<file path="src/rtl/store_buf.sv">
// store_buf: in-order store buffer between writeback and dcache,
// with load hazard detection (address match, same-cycle push, uncached drain).
module store_buf #(
   parameter int DEPTH = 4,
   parameter int AW    = 32,
   parameter int DW    = 64,
   localparam int PW   = $clog2(DEPTH),
   localparam int CW   = PW + 1
) (
   input  logic          clk,
   input  logic          reset,
   input  logic          phi2,
   input  logic          push,
   input  logic [AW-1:0] push_pa,
   input  logic [DW-1:0] push_data,
   input  logic [2:0]    push_sz,
   input  logic          push_cache,
   output logic          full,
   output logic          empty,
   output logic [CW-1:0] count,
   output logic          ovfl,
   output logic          dcwrite,
   output logic [AW-1:0] dcpa,
   output logic [DW-1:0] dcwdata,
   output logic [2:0]    dcsz,
   output logic          dccache,
   input  logic          dcbusy,
   input  logic          ldreq,
   input  logic [AW-1:0] ldpa,
   input  logic          ldcache,
   output logic          ldconf
);
   logic [AW-1:0]    r_pa    [DEPTH];
   logic [DW-1:0]    r_data  [DEPTH];
   logic [2:0]       r_sz    [DEPTH];
   logic             r_cache [DEPTH];
   logic [PW-1:0]    r_head, r_tail;
   logic [CW-1:0]    r_count;
   logic             r_ovfl;
   logic             w_pop, w_push;
   logic [DEPTH-1:0] w_hit;
   logic             w_unused;

   assign empty    = r_count == '0;
   assign full     = r_count == CW'(DEPTH);
   assign count    = r_count;
   assign ovfl     = r_ovfl;
   assign dcwrite  = !empty;
   assign dcpa     = r_pa[r_head];
   assign dcwdata  = r_data[r_head];
   assign dcsz     = r_sz[r_head];
   assign dccache  = r_cache[r_head];
   assign w_pop    = phi2 && dcwrite && !dcbusy;
   assign w_push   = phi2 && push && (!full || w_pop);
   assign w_unused = ^ldpa[2:0];

   // An entry is live when its distance from head is below count.
   always_comb begin
      for (int i = 0; i < DEPTH; i++)
         w_hit[i] = ({1'b0, PW'(i) - r_head} < r_count) && (r_pa[i][AW-1:3] == ldpa[AW-1:3]);
   end

   assign ldconf = ldreq && (|w_hit || (push && push_pa[AW-1:3] == ldpa[AW-1:3]) ||
                             (!ldcache && (dcwrite || push)));

   always_ff @(posedge clk or posedge reset) begin
      if (reset) begin
         r_head  <= '0;
         r_tail  <= '0;
         r_count <= '0;
         r_ovfl  <= 1'b0;
      end else begin
         if (w_pop) r_head <= r_head + PW'(1);
         if (w_push) r_tail <= r_tail + PW'(1);
         r_count <= r_count + CW'(w_push) - CW'(w_pop);
         if (phi2 && push && !w_push) r_ovfl <= 1'b1;
      end
   end

   always_ff @(posedge clk) begin
      if (w_push) begin
         r_pa[r_tail]    <= push_pa;
         r_data[r_tail]  <= push_data;
         r_sz[r_tail]    <= push_sz;
         r_cache[r_tail] <= push_cache;
      end
   end
endmodule

</file>
<file path="config.mk">
export PLATFORM = asap7
export DESIGN_NAME = store_buf
export DESIGN_NICKNAME = d
export VERILOG_FILES = /design/src/rtl/store_buf.sv
export SDC_FILE = /design/constraint.sdc
export NUM_CORES = 1
export LEC_CHECK = 0
export BUFFER_PORTS_ARGS = -buffer_cell BUFx2_ASAP7_75t_R
export CORE_MARGIN = 1.2
export CORE_UTILIZATION = 30
export CORNER = TC
export DETAILED_ROUTE_END_ITERATION = 16
export HOLD_SLACK_MARGIN = 2.0
export MAX_ROUTING_LAYER = M5
export PLACE_DENSITY_LB_ADDON = 0.2
export SETUP_SLACK_MARGIN = 10.0
export SYNTH_ARGS = -nofsm -noshare
export SYNTH_HDL_FRONTEND = slang
export SYNTH_SLANG_ARGS = --single-unit
</file>
<file path="constraint.sdc">
# times in ps, capacitances in fF
create_clock -name clk -period 310 [get_ports clk]
set_input_delay 0 -clock clk [delete_from_list [all_inputs] [get_ports clk]]
set_output_delay 0 -clock clk [all_outputs]
set_load 3 [all_outputs]
</file>
Word level (Yosys, flattened, before mapping). Memory sizes are Yosys's and may differ from the RTL's. Index checks and enable logic that the tools add are counted.

Shifts and indexed selects: 0. Bitwise operators: 0. Reduce and logical (&&, ||, !) cells: 23. Multiply operators: 0. Mux-type cells: 2. $add $sub $neg: 8. Order comparisons: 4. Equal/unequal tests: 6. Divide/modulo/power cells: 0.

Operators by type and width (count): 29-bit equality test (5); 1-bit logical AND (12); 2-bit by 3-bit less-than comparator with 1-bit output (4); 1-bit zero test (5); 2-bit by 1-bit adder with 2-bit output, second input constant (2); 1-bit logical OR (4); 4-bit OR reduction (1); 1-bit by 2-bit subtractor with 2-bit output, first input constant (2); 2-bit subtractor, first input constant (2); 3-bit by 1-bit adder with 3-bit output (1); 3-bit equality test, second input constant (1); 3-bit zero test (1); 3-bit by 1-bit subtractor with 3-bit output (1); 1-bit 2-to-1 mux (2).

Input port bits: 139. Output and inout bits: 108. Memory bits (writable): 400. Memories kept: 4. Flip-flop bits (word level): 8. Logic and storage cells: 51. Latch bits: 0. ROM bits: 0.

Memory list: r_data (words 4, bits a word 64, read ports 1, clocked after memory_dff 0, wr ports 1, RTL line 34) `logic [DW-1:0] r_data [DEPTH];`; r_pa (words 4, bits a word 32, read ports 5, clocked after memory_dff 0, wr ports 1, RTL line 33) `logic [AW-1:0] r_pa [DEPTH];`; r_sz (words 4, bits a word 3, read ports 1, clocked after memory_dff 0, wr ports 1, RTL line 35) `logic [2:0] r_sz [DEPTH];`; r_cache (words 4, bits a word 1, read ports 1, clocked after memory_dff 0, wr ports 1, RTL line 36) `logic r_cache [DEPTH];`.

Longest topological paths before layout. Gate-level depths: netlist of the first run.

Depth after elaboration: 8. Gate-level depth with buffers: 10.

Worst setup path after synthesis of the first run. No wires, ideal clock.

Path kind: register -> register. Start point: register r_count[1], in the netlist count[1]. End point: register r_count[2], in the netlist count[2]. Clock period less this slack: 357.6 ps. Path buffers: 2. Setup slack: -47.6 ps. Data arrival time: 338.7 ps. Cell stages (with the launch flop): 11. Cells stage by stage: DFFASRHQNx1 BUFx3 AND3x1 BUFx2 OR3x1 AND4x1 NOR2x1 OR2x2 FAx1 XNOR2x2 XNOR2x2.

Word-level cells in the longest chain between the ends: 8.

RTL lines: from (decl) (RTL line 38) `logic [CW-1:0] r_count;`; from (signal assigned) (RTL line 75) `r_count <= r_count + CW'(w_push) - CW'(w_pop);`; 3-bit zero test (*) (RTL line 44) `assign empty = r_count == '0;`; via empty (RTL line 19) `output logic empty,`; 1-bit zero test (*) (RTL line 48) `assign dcwrite = !empty;`; 1-bit logical AND (*) (2 in a row) (RTL line 53) `assign w_pop = phi2 && dcwrite && !dcbusy;`; 1-bit logical OR (RTL line 54) `assign w_push = phi2 && push && (!full || w_pop);`; 1-bit logical AND (RTL line 54); 3-bit by 1-bit adder with 3-bit output (RTL line 75); 3-bit by 1-bit subtractor with 3-bit output (*) (RTL line 75).

Mark *: on every way through the listed nets, which the timed path passes. The rest lies on a longest branch. A chain may end at the register's enable or synchronous reset.

Worst setup path after layout of the first run.
Start point: register r_head[1]. End point: output dcwdata[38].

Word-level cells in the longest chain between the ends: 1.

RTL lines: from (decl) (RTL line 37) `logic [PW-1:0] r_head, r_tail;`; from (signal assigned) (RTL line 73) `if (w_pop) r_head <= r_head + PW'(1);`; memory read 4 x 64 bit; to (decl) (RTL line 24) `output logic [DW-1:0] dcwdata,`.

No other way between the ends.

==> flow_summary.ini, run 1 <==
[status]
violations = setup timing
outcome = finished, violations left

[layout]
fin_nets = 3385
n_fill_cell = 4725
multiInputGateArea_um2 = 160
drive_above_1_share_pct = 46.3
diodes = 0
synthToLayoutAreaGrowth_pct = 43.2
regArea_um2 = 120
stdcell_area_um2 = 419
fin_cells = 3551

[global_route]
busiest_layer = M2
use_m4_pct = 1.76
grt.m2_usage_pct = 22.5
grt_pass1_vias = 22401
grt_max_degree = 65
grt_pass1_wl_um = 13400
grt-ovfl-total = 0
m3_usage_pct = 20.1
grt_use_total_pct = 12.4

[clock_network]
clock-root-buffer = BUFx8
path_clk_slew_ps = 17
cts_max_level = 1
cts.path.max_buffers = 3
cts_made_buffers = 25
cts.sinks = 408
tritoncts = built
clk_latency_ps = 98

[yosys]
synthSimpleGateAreaFrac_pct = 20.0
synth.avg_cell_area_um2 = 0.125
synth_warnings = 1
synth_compound_area_share_pct = 23.3
ys.flop_type = DFFHQNx1
synth_comb_area_leader = compound AO/OA/AOI/OAI gates
syn_area_um2 = 293
synthTopCellsByArea = DFFHQNx1, AO21x1, NOR2x1
synth_cell_types = 35
ys_ff_latch = 408
synth_top_area_cell = DFFHQNx1
synthArstFlopShare_pct = 1.96
synth_xor_area_share_pct = 7.59
yosys-top-cells-count = AO21x1, NOR2x1, DFFHQNx1
yosys.area_share.adder_pct = 0.115
synthCells = 2346
synth-seq-area-share_pct = 40.9
yosysMostFrequentCell = AO21x1
yosysTopAreaCellShare_pct = 39.9

[timing]
rsz0062_at_grt = yes
max_slew_margin_pct = 7.47
slew_viol_final = 0
period_share_pct = 136
worst_pin_slew_ps = 296
setup_ws_ps = -113
final_hold_viol_count = 0
min_period_ps = 423
finalSetupViolCount = 383
max_freq_ghz = 2.36
fin_hold_ws_ps = 7.61
skew_ps = 8.97

[routing]
drt_drc_violations_left = 0
antenna_left = 0
vias_per_cell = 7.04
dr_wl_m4_um = 712
m2_length_um = 4070
vias = 25004
drt-total-wl_um = 10000
wl_m3_um = 4890
drt_iter0_drc = 407
first_pass_iters = 4
routedWlPerCell_um = 2.82

[power_and_ir_drop]
power_frac_seq_pct = 32.3
total_leakage_power_nw = 404
power_frac_clock_pct = 11.1
p_int_mw = 7.41
power_switching_mw = 4.19
p_comb_share_pct = 56.6
ir_drop_v = 0.00716
powerDensity_mw_per_mm2 = 27700
p_sw_share_pct = 36.1

[floorplanning]
fp.dieW_um = 33.6
rows = 115
coreArea_um2 = 967
die_height_um = 33.6
ios = 247
initial_core_util_pct = 30.2
die_area_mm2 = 0.00113

[worst_setup_path]
crit_family = buffers and inverters
criticalPathCategory = reg2out
end_kind = output pin
worstPathCellList = BUFx3 -> BUFx5 -> AO21x2 -> BUFx6f
worstReg2RegEnd = r_data[2][58]
cp_max_fo = 64
critPathBufInv = 3
reg2reg_depth = 11
crit_slowest_cell = AO21x2
critPathArrivalTime_ps = 423
critPathLaunchType = flop
rr_startpoint = count[1]
worst_ep_required_time_ps = 310
slowest_delay_ps = 76
ff2ff_setup_slack_ps = -17

[placed_design]
dp_hpwl_um = 5380
place_ws_ps = -9.03
dp.cells = 2820
io_buffers = 243
post_dp_cell_area_um2 = 318
gp_routability_congestion = 0.651

[min_path]
worstHoldPathCells = 6
hold_path.class = in2reg
hp-start = push_pa[4]
hold_end = r_pa[3][4]

[job]
max_cap_viol_count = 0
## flip-flops by register name, summed over array words and instances, names as in the netlist
name / count
r_data: 256
r_pa: 128
r_sz: 12
r_cache: 4
count: 3
r_head: 2
r_tail: 2
ovfl: 1
## final cells by class
cell class / instances / share of cell area [%]
clock buffer: 40 / 2.43
sequential: 408 / 28.6
clock inverter: 5 / 0.115
tap: 288 / 2.00
tie: 8 / 0.0835
inverter: 234 / 2.47
timing repair buffer: 1038 / 26.3
multi-input combinational: 1530 / 38.1
## repair_timing
item / in CTS / in global routing
pin swaps: 45 / 68
setup buffers: 34 / 39
hold buffers: 513 / 0
endpoints found under the hold margin: 415 / 0
resized for setup: 390 / 332
gates cloned: 64 / 49
setup endpoints to repair: 467 / 497
## worst reg2reg max path, delay by kind of cell, from the launching register on
family          cells  stage delay (ps)
flops               1               63
buf+inv             6              117
compound gates      1               23
simple gates        4              115
## cells by family after synthesis
kind of cell | Yosys count
AO/OA/AOI/OAI | 731
XOR/XNOR | 138
adder cells (fa/ha/maj) | 2
buffers and inverters | 407
flip-flops | 408
other | 1
AND/OR/NAND/NOR | 659
## metal layers
metal	part of all wire, %	vias up
M1	-	9493
M2	41	13950
M3	49	1335
M4	7.1	226
M5	3.3	0
M6	0	0
M7	0	-
## cells in the final DEF, fill, tap and decap left out, types with 8 or more instances in the layout
cell | netlist | layout
BUFx3 | 34 | 169
BUFx6f | 2 | 55
BUFx2 | 136 | 657
AO21x1 | 605 | 603
BUFx4f | 1 | 23
OA211x2 | 103 | 103
BUFx16f | 0 | 33
INVx1 | 232 | 230
NOR2x2 | 0 | 140
DFFHQNx1 | 400 | 400
BUFx12f | 0 | 126
NOR2x1 | 404 | 264
OR4x1 | 25 | 25
OR5x1 | 15 | 15
AND3x1 | 101 | 101
XOR2x2 | 16 | 16
TIEHIx1 | 1 | 8
NAND2x2 | 0 | 30
NAND2x1 | 102 | 72
DFFASRHQNx1 | 8 | 8
XNOR2x2 | 117 | 117
## worst max path at each step
| stage | to | from | slack [ps] | cells after the start |
|---|---|---|---|---|
| after global placement | r_data[2][48] | count[0] | -10 | 9 |
| final | dcwdata[38] | r_head[1] | -113 | 4 |
| after detailed placement | r_data[2][56] | count[0] | -9 | 9 |
| after floorplan | count[2] | count[1] | -40 | 10 |
| after CTS | ldconf | r_pa[3][8] | -103 | 7 |
| after global routing | dcwdata[38] | r_head[1] | -121 | 4 |
## through the flow
step	setup TNS [ps]	utilization [%]	total power, mW
after global placement	-273	32.9	8.69
after detailed placement	-286	32.9	8.72
after floorplan	-40.1	-	7.61
after global routing	-12571	43.3	12.0
final	-8287	43.3	11.6
after CTS	-6097	40.7	11.1
## power groups by stage
stage	clock network, mW	registers (mW)	logic [mW]
final	1.28	3.74	6.57
after global routing	1.35	3.79	6.83
after CTS	1.30	3.65	6.14
after detailed placement	0	3.70	5.02
after global placement	0	3.69	5.00
after floorplan	0	3.66	3.94
No activity file was read; power rests on OpenSTA's default activity.
==> inputs of run 2 (changes only) <==
--- a/config.mk
+++ b/config.mk
@@ -6,7 +6,9 @@
 export NUM_CORES = 1
 export LEC_CHECK = 0
 export BUFFER_PORTS_ARGS = -buffer_cell BUFx2_ASAP7_75t_R
-export CORE_MARGIN = 1.2
+export CELL_PAD_IN_SITES_DETAIL_PLACEMENT = 1
+export CELL_PAD_IN_SITES_GLOBAL_PLACEMENT = 2
+export CORE_MARGIN = 1
 export CORE_UTILIZATION = 30
 export CORNER = TC
 export DETAILED_ROUTE_END_ITERATION = 16
==> run 2 against run 1 <==
The flow still finishes with violations (setup timing); sequential cell count did not move; count of clock-buffer cells in the layout is 2 lower; clock power is essentially flat; power decreased by 1.7%; wire length shrank 2.6%; via count shrank 2.2%; fmax rose by 3.9%; critical path depth grew 3; worst setup slack improved by 16 ps; hold slack lost 0.94 ps; cell area shrank 2.6%.
==> flow_summary.ini, run 2 (synthesis results as in run 1) <==
[layout]
final_common_cell = BUFx2
final_util_pct = 42.2
reg.largest.list = r_data: 256 flops, r_pa: 128 flops, r_sz: 12 flops
layout_common_cells = BUFx2, AO21x1, DFFHQNx1
top_register = r_data
synthToLayoutAreaGrowth_pct = 39.5
n_fill_cell = 6010
drive_above_1_share_pct = 44.0
diodes = 0
fin_nets = 3365
largest_reg_flops = 256

[clock_network]
clk_latency_ps = 98
clock-root-buffer = BUFx8
cts.sinks = 408
cts.path.max_buffers = 3
cts_made_buffers = 26
path_clk_slew_ps = 17
cts_max_level = 1
tritoncts = built

[routing]
m2_length_um = 4150
drt-total-wl_um = 9740
vias = 24455
drt_iter0_drc = 491
dr_wl_m4_um = 488
wl_m3_um = 4880
antenna_left = 0
drt_drc_violations_left = 0
routedWlPerCell_um = 2.76
vias_per_cell = 6.92
first_pass_iters = 4

[worst_setup_path]
cp_max_fo = 2
worst_ep_required_time_ps = 310
critPathArrivalTime_ps = 407
criticalPathCategory = reg2out
critPathLaunchType = flop
end_kind = output pin

[global_route]
grt_use_total_pct = 12.7
grt-ovfl-total = 0
grt_pass1_wl_um = 13600
grt_pass1_vias = 23307
grt_max_degree = 76

[min_path]
hold_path.class = in2reg

[status]
violations = setup timing
outcome = finished, violations left

[timing]
finalSetupViolCount = 235
worst_pin_slew_ps = 256
min_period_ps = 407
max_slew_margin_pct = 20.1
max_freq_ghz = 2.46
slew_viol_final = 0
period_share_pct = 131
final_hold_viol_count = 0
setup_ws_ps = -96.8
rsz0062_at_grt = yes
skew_ps = 8.96

[floorplanning]
die_height_um = 33.2
ios = 247
die_area_mm2 = 0.00110
fp.dieW_um = 33.2
rows = 115
coreArea_um2 = 967
initial_core_util_pct = 30.2

[power_and_ir_drop]
power_mw = 11.4
total_leakage_power_nw = 380
powerDensity_mw_per_mm2 = 27900
ir_drop_v = 0.00766

[placed_design]
io_buffers = 243
place_ws_ps = -7.92
dp_hpwl_um = 5610
gp_routability_congestion = 0.599

[job]
max_cap_viol_count = 0
run 2: final timing paths:
path	endpoint	slack, ps	from	depth (start not counted)
setup / recovery	ldconf	-97	r_pa[3][6]	7
hold / removal	r_tail[0]	7	dcbusy	6
setup reg to reg	r_pa[2][12]	-20	count[0]	11
hold reg to reg	r_data[0][58]	64	r_data[0][58]	2
max in group asynchronous	r_head[0]	276	reset	8
min in group asynchronous	count[1]	11	reset	8
run 2: critical path: stages, from the launching register on:
cell      delay (ps)
DFFHQNx1          58
XNOR2x2           43
OR4x1             41
OR5x1             46
OR4x1             39
OA211x2           40
AOI21x1           16
BUFx3             23
run 2: power breakdown:
group	internal [mW]	leakage [nW]	switching (mW)	total [mW]
combinational	3.56	270	2.84	6.40
clock	0.696	16.6	0.612	1.31
sequential	3.03	93.4	0.666	3.69
run 2: area by class of cell:
class,instances,area (um2),area share (%)
clock buffers,38,10.1,2.47
clock inverters,9,0.846,0.207
inverters,234,10.4,2.54
multi-input cells,1530,156,38.2
flip-flops and latches,408,120,29.3
well taps,288,8.40,2.06
tie cells,8,0.350,0.0857
repair buffers,1017,103,25.1
run 2: repair_timing:
| item | in CTS | in global routing |
|---|---|---|
| hold buffers | 525 | 0 |
| endpoints found under the setup margin | 304 | 496 |
| hold endpoints to repair | 415 | 0 |
| setup buffers | 24 | 29 |
| gates resized for setup | 267 | 272 |
| pin swaps | 13 | 128 |
| cloned | 31 | 43 |
run 2: per-layer routing:
metal | vias to the layer above | share of wire (%) | track usage [%]
M1 | 9451 | - | -
M3 | 904 | 50 | 20.8
M6 | 0 | 0 | -
M4 | 203 | 5.0 | 1.53
M7 | - | 0 | -
M2 | 13897 | 43 | 23.1
M5 | 0 | 2.3 | 1.64
run 2: through the flow:
stage               hold slack [ps]  area (um2)  std cells  TNS [ps]
floorplan                     -4.42         293       2353     -40.1
global placement               22.4         321       2844     -15.0
finish                         6.67         408       3532     -7118
detailed placement             23.2         321       2844     -74.7
CTS                            2.00         387       3471     -5891
global route                   3.05         408       3532     -9532
==> inputs of run 3 (changes only) <==
--- a/config.mk
+++ b/config.mk
@@ -15,6 +15,7 @@
 export HOLD_SLACK_MARGIN = 2.0
 export MAX_ROUTING_LAYER = M5
 export PLACE_DENSITY_LB_ADDON = 0.2
+export REMOVE_ABC_BUFFERS = 1
 export SETUP_SLACK_MARGIN = 10.0
 export SYNTH_ARGS = -nofsm -noshare
 export SYNTH_HDL_FRONTEND = slang
==> constraint.sdc (replaced) <==
# times in ps, capacitances in fF
create_clock -name clk -period 480 [get_ports clk]
set_input_delay 0 -clock clk [delete_from_list [all_inputs] [get_ports clk]]
set_output_delay 0 -clock clk [all_outputs]
set_load 3 [all_outputs]
==> run 3 against run 2 <==
The run now ends clean; first-iteration DRC count is 12% lower; non-clock buffer count decreased by 79; die area is the same.
==> flow_summary.ini, run 3 (synthesis results as in run 1) <==
[worst_setup_path]
cp_max_fo = 85
worstReg2RegEnd = r_data[1][18]
critPathArrivalTime_ps = 473
rr_startpoint = count[0]
criticalPathCategory = reg2out
critPathLaunchType = flop
end_kind = output pin
reg2reg_depth = 9
worst_ep_required_time_ps = 480
ff2ff_setup_slack_ps = 48

[routing]
vias = 23360
drt_iter0_drc = 433
vias_per_cell = 6.77
first_pass_iters = 4
antenna_left = 0
routedWlPerCell_um = 2.51
dr_wl_m4_um = 427
drt-total-wl_um = 8660
drt_drc_violations_left = 0
wl_m3_um = 4260
m2_length_um = 3660

[global_route]
grt_pass1_vias = 22614
grt-ovfl-total = 0
grt_max_degree = 104
grt_pass1_wl_um = 12700
grt_use_total_pct = 11.8

[layout]
largest_reg_flops = 256
diodes = 0
top_register = r_data
fin_nets = 3286
reg.largest.list = r_data: 256 flops, r_pa: 128 flops, r_sz: 12 flops
synthToLayoutAreaGrowth_pct = 26.4
final_common_cell = BUFx2
drive_above_1_share_pct = 39.2
layout_common_cells = BUFx2, AO21x1, NOR2x1

[clock_network]
cts_made_buffers = 26
cts_max_level = 1
cts.sinks = 408
tritoncts = built
clk_latency_ps = 102
clock-root-buffer = BUFx8
path_clk_slew_ps = 18
cts.path.max_buffers = 3

[power_and_ir_drop]
ir_drop_v = 0.00795
power_switching_mw = 2.41
power_frac_clock_pct = 12.3
total_leakage_power_nw = 300
p_sw_share_pct = 36.8
power_frac_seq_pct = 36.3
p_comb_share_pct = 51.4
powerDensity_mw_per_mm2 = 17700
power_mw = 6.55
p_int_mw = 4.14

[timing]
max_freq_ghz = 2.11
slew_viol_final = 0
rsz0062_at_grt = yes
max_slew_margin_pct = 20.9
worst_pin_slew_ps = 253
finalSetupViolCount = 0
setup_ws_ps = 7.08
skew_ps = 12.6
final_hold_viol_count = 0
period_share_pct = 98.5
fin_hold_ws_ps = 4.98
min_period_ps = 473

[floorplanning]
initial_core_util_pct = 30.2
ios = 247
die_height_um = 33.2
coreArea_um2 = 967
die_area_mm2 = 0.00110
rows = 115
fp.dieW_um = 33.2

[placed_design]
gp_routability_congestion = 0.588
place_ws_ps = 80.4
dp_hpwl_um = 5430
io_buffers = 243

[min_path]
worstHoldPathCells = 6
hp-start = push_pa[11]
hold_end = r_pa[1][11]
hold_path.class = in2reg

[job]
max_cap_viol_count = 0

[status]
outcome = finished, final reports clean
[run 3: metal layers]
layer	track usage [%]	up-vias	share of wire, %
M7	-	-	0
M6	-	0	0
M5	2.40	0	3.5
M4	1.61	176	4.9
M3	19.0	761	49
M2	21.0	13131	42
M1	-	9292	-
[run 3: worst max-delay path, cell delays in order (launching register included)]
cell	delay, ps
DFFASRHQNx1	78
BUFx10	43
BUFx24	61
NAND2x1	37
OA211x2	32
AO21x1	18
BUFx2	25
[run 3: through the flow]
step                      cell area (um2)  setup TNS (ps)  std cells  util [%]
after floorplan                       280         -247481       2180         -
after global placement                312               0       2760      32.2
after detailed placement              312               0       2760      32.2
after CTS                             363               0       3369      37.5
after global routing                  370           -14.1       3453      38.2
final                                 370               0       3453      38.2
[run 3: cell type report]
class,instances,area (um2)
Clock buffer,40,9.54
Clock inverter,7,0.889
Fill cell,5989,598
Inverter,234,10.3
Multi-Input combinational cell,1530,149
Sequential cell,408,120
Tap cell,288,8.40
Tie cell,8,0.350
Timing Repair Buffer,938,71.3
[run 3: timing repair]
action / in CTS / in global routing
endpoints found under the setup margin: 0 / 37
endpoints found under the hold margin: 416 / 63
hold buffers: 562 / 84
setup buffers: 0 / 0
gates resized for setup: 0 / 9
[run 3: power by group through the flow]
stage                     clock, mW  combinational [mW]  sequential (mW)
final                         0.804                3.37             2.38
after global routing          0.847                3.55             2.41
after CTS                     0.819                3.34             2.38
after detailed placement          0                3.14             2.41
after global placement            0                3.12             2.40
after floorplan                   0                2.14             2.47
[run 3: worst max path at each step]
stage / startpoint / end / cells after the start
2_1_floorplan: r_head[0] / ldconf / 6
3_3_place_gp: count[1] / r_data[2][14] / 8
3_5_place_dp: count[1] / r_data[2][38] / 7
4_1_cts: r_head[1] / ldconf / 7
5_1_grt: r_head[0] / dcwdata[47] / 6
6_report: r_head[0] / dcwdata[45] / 6
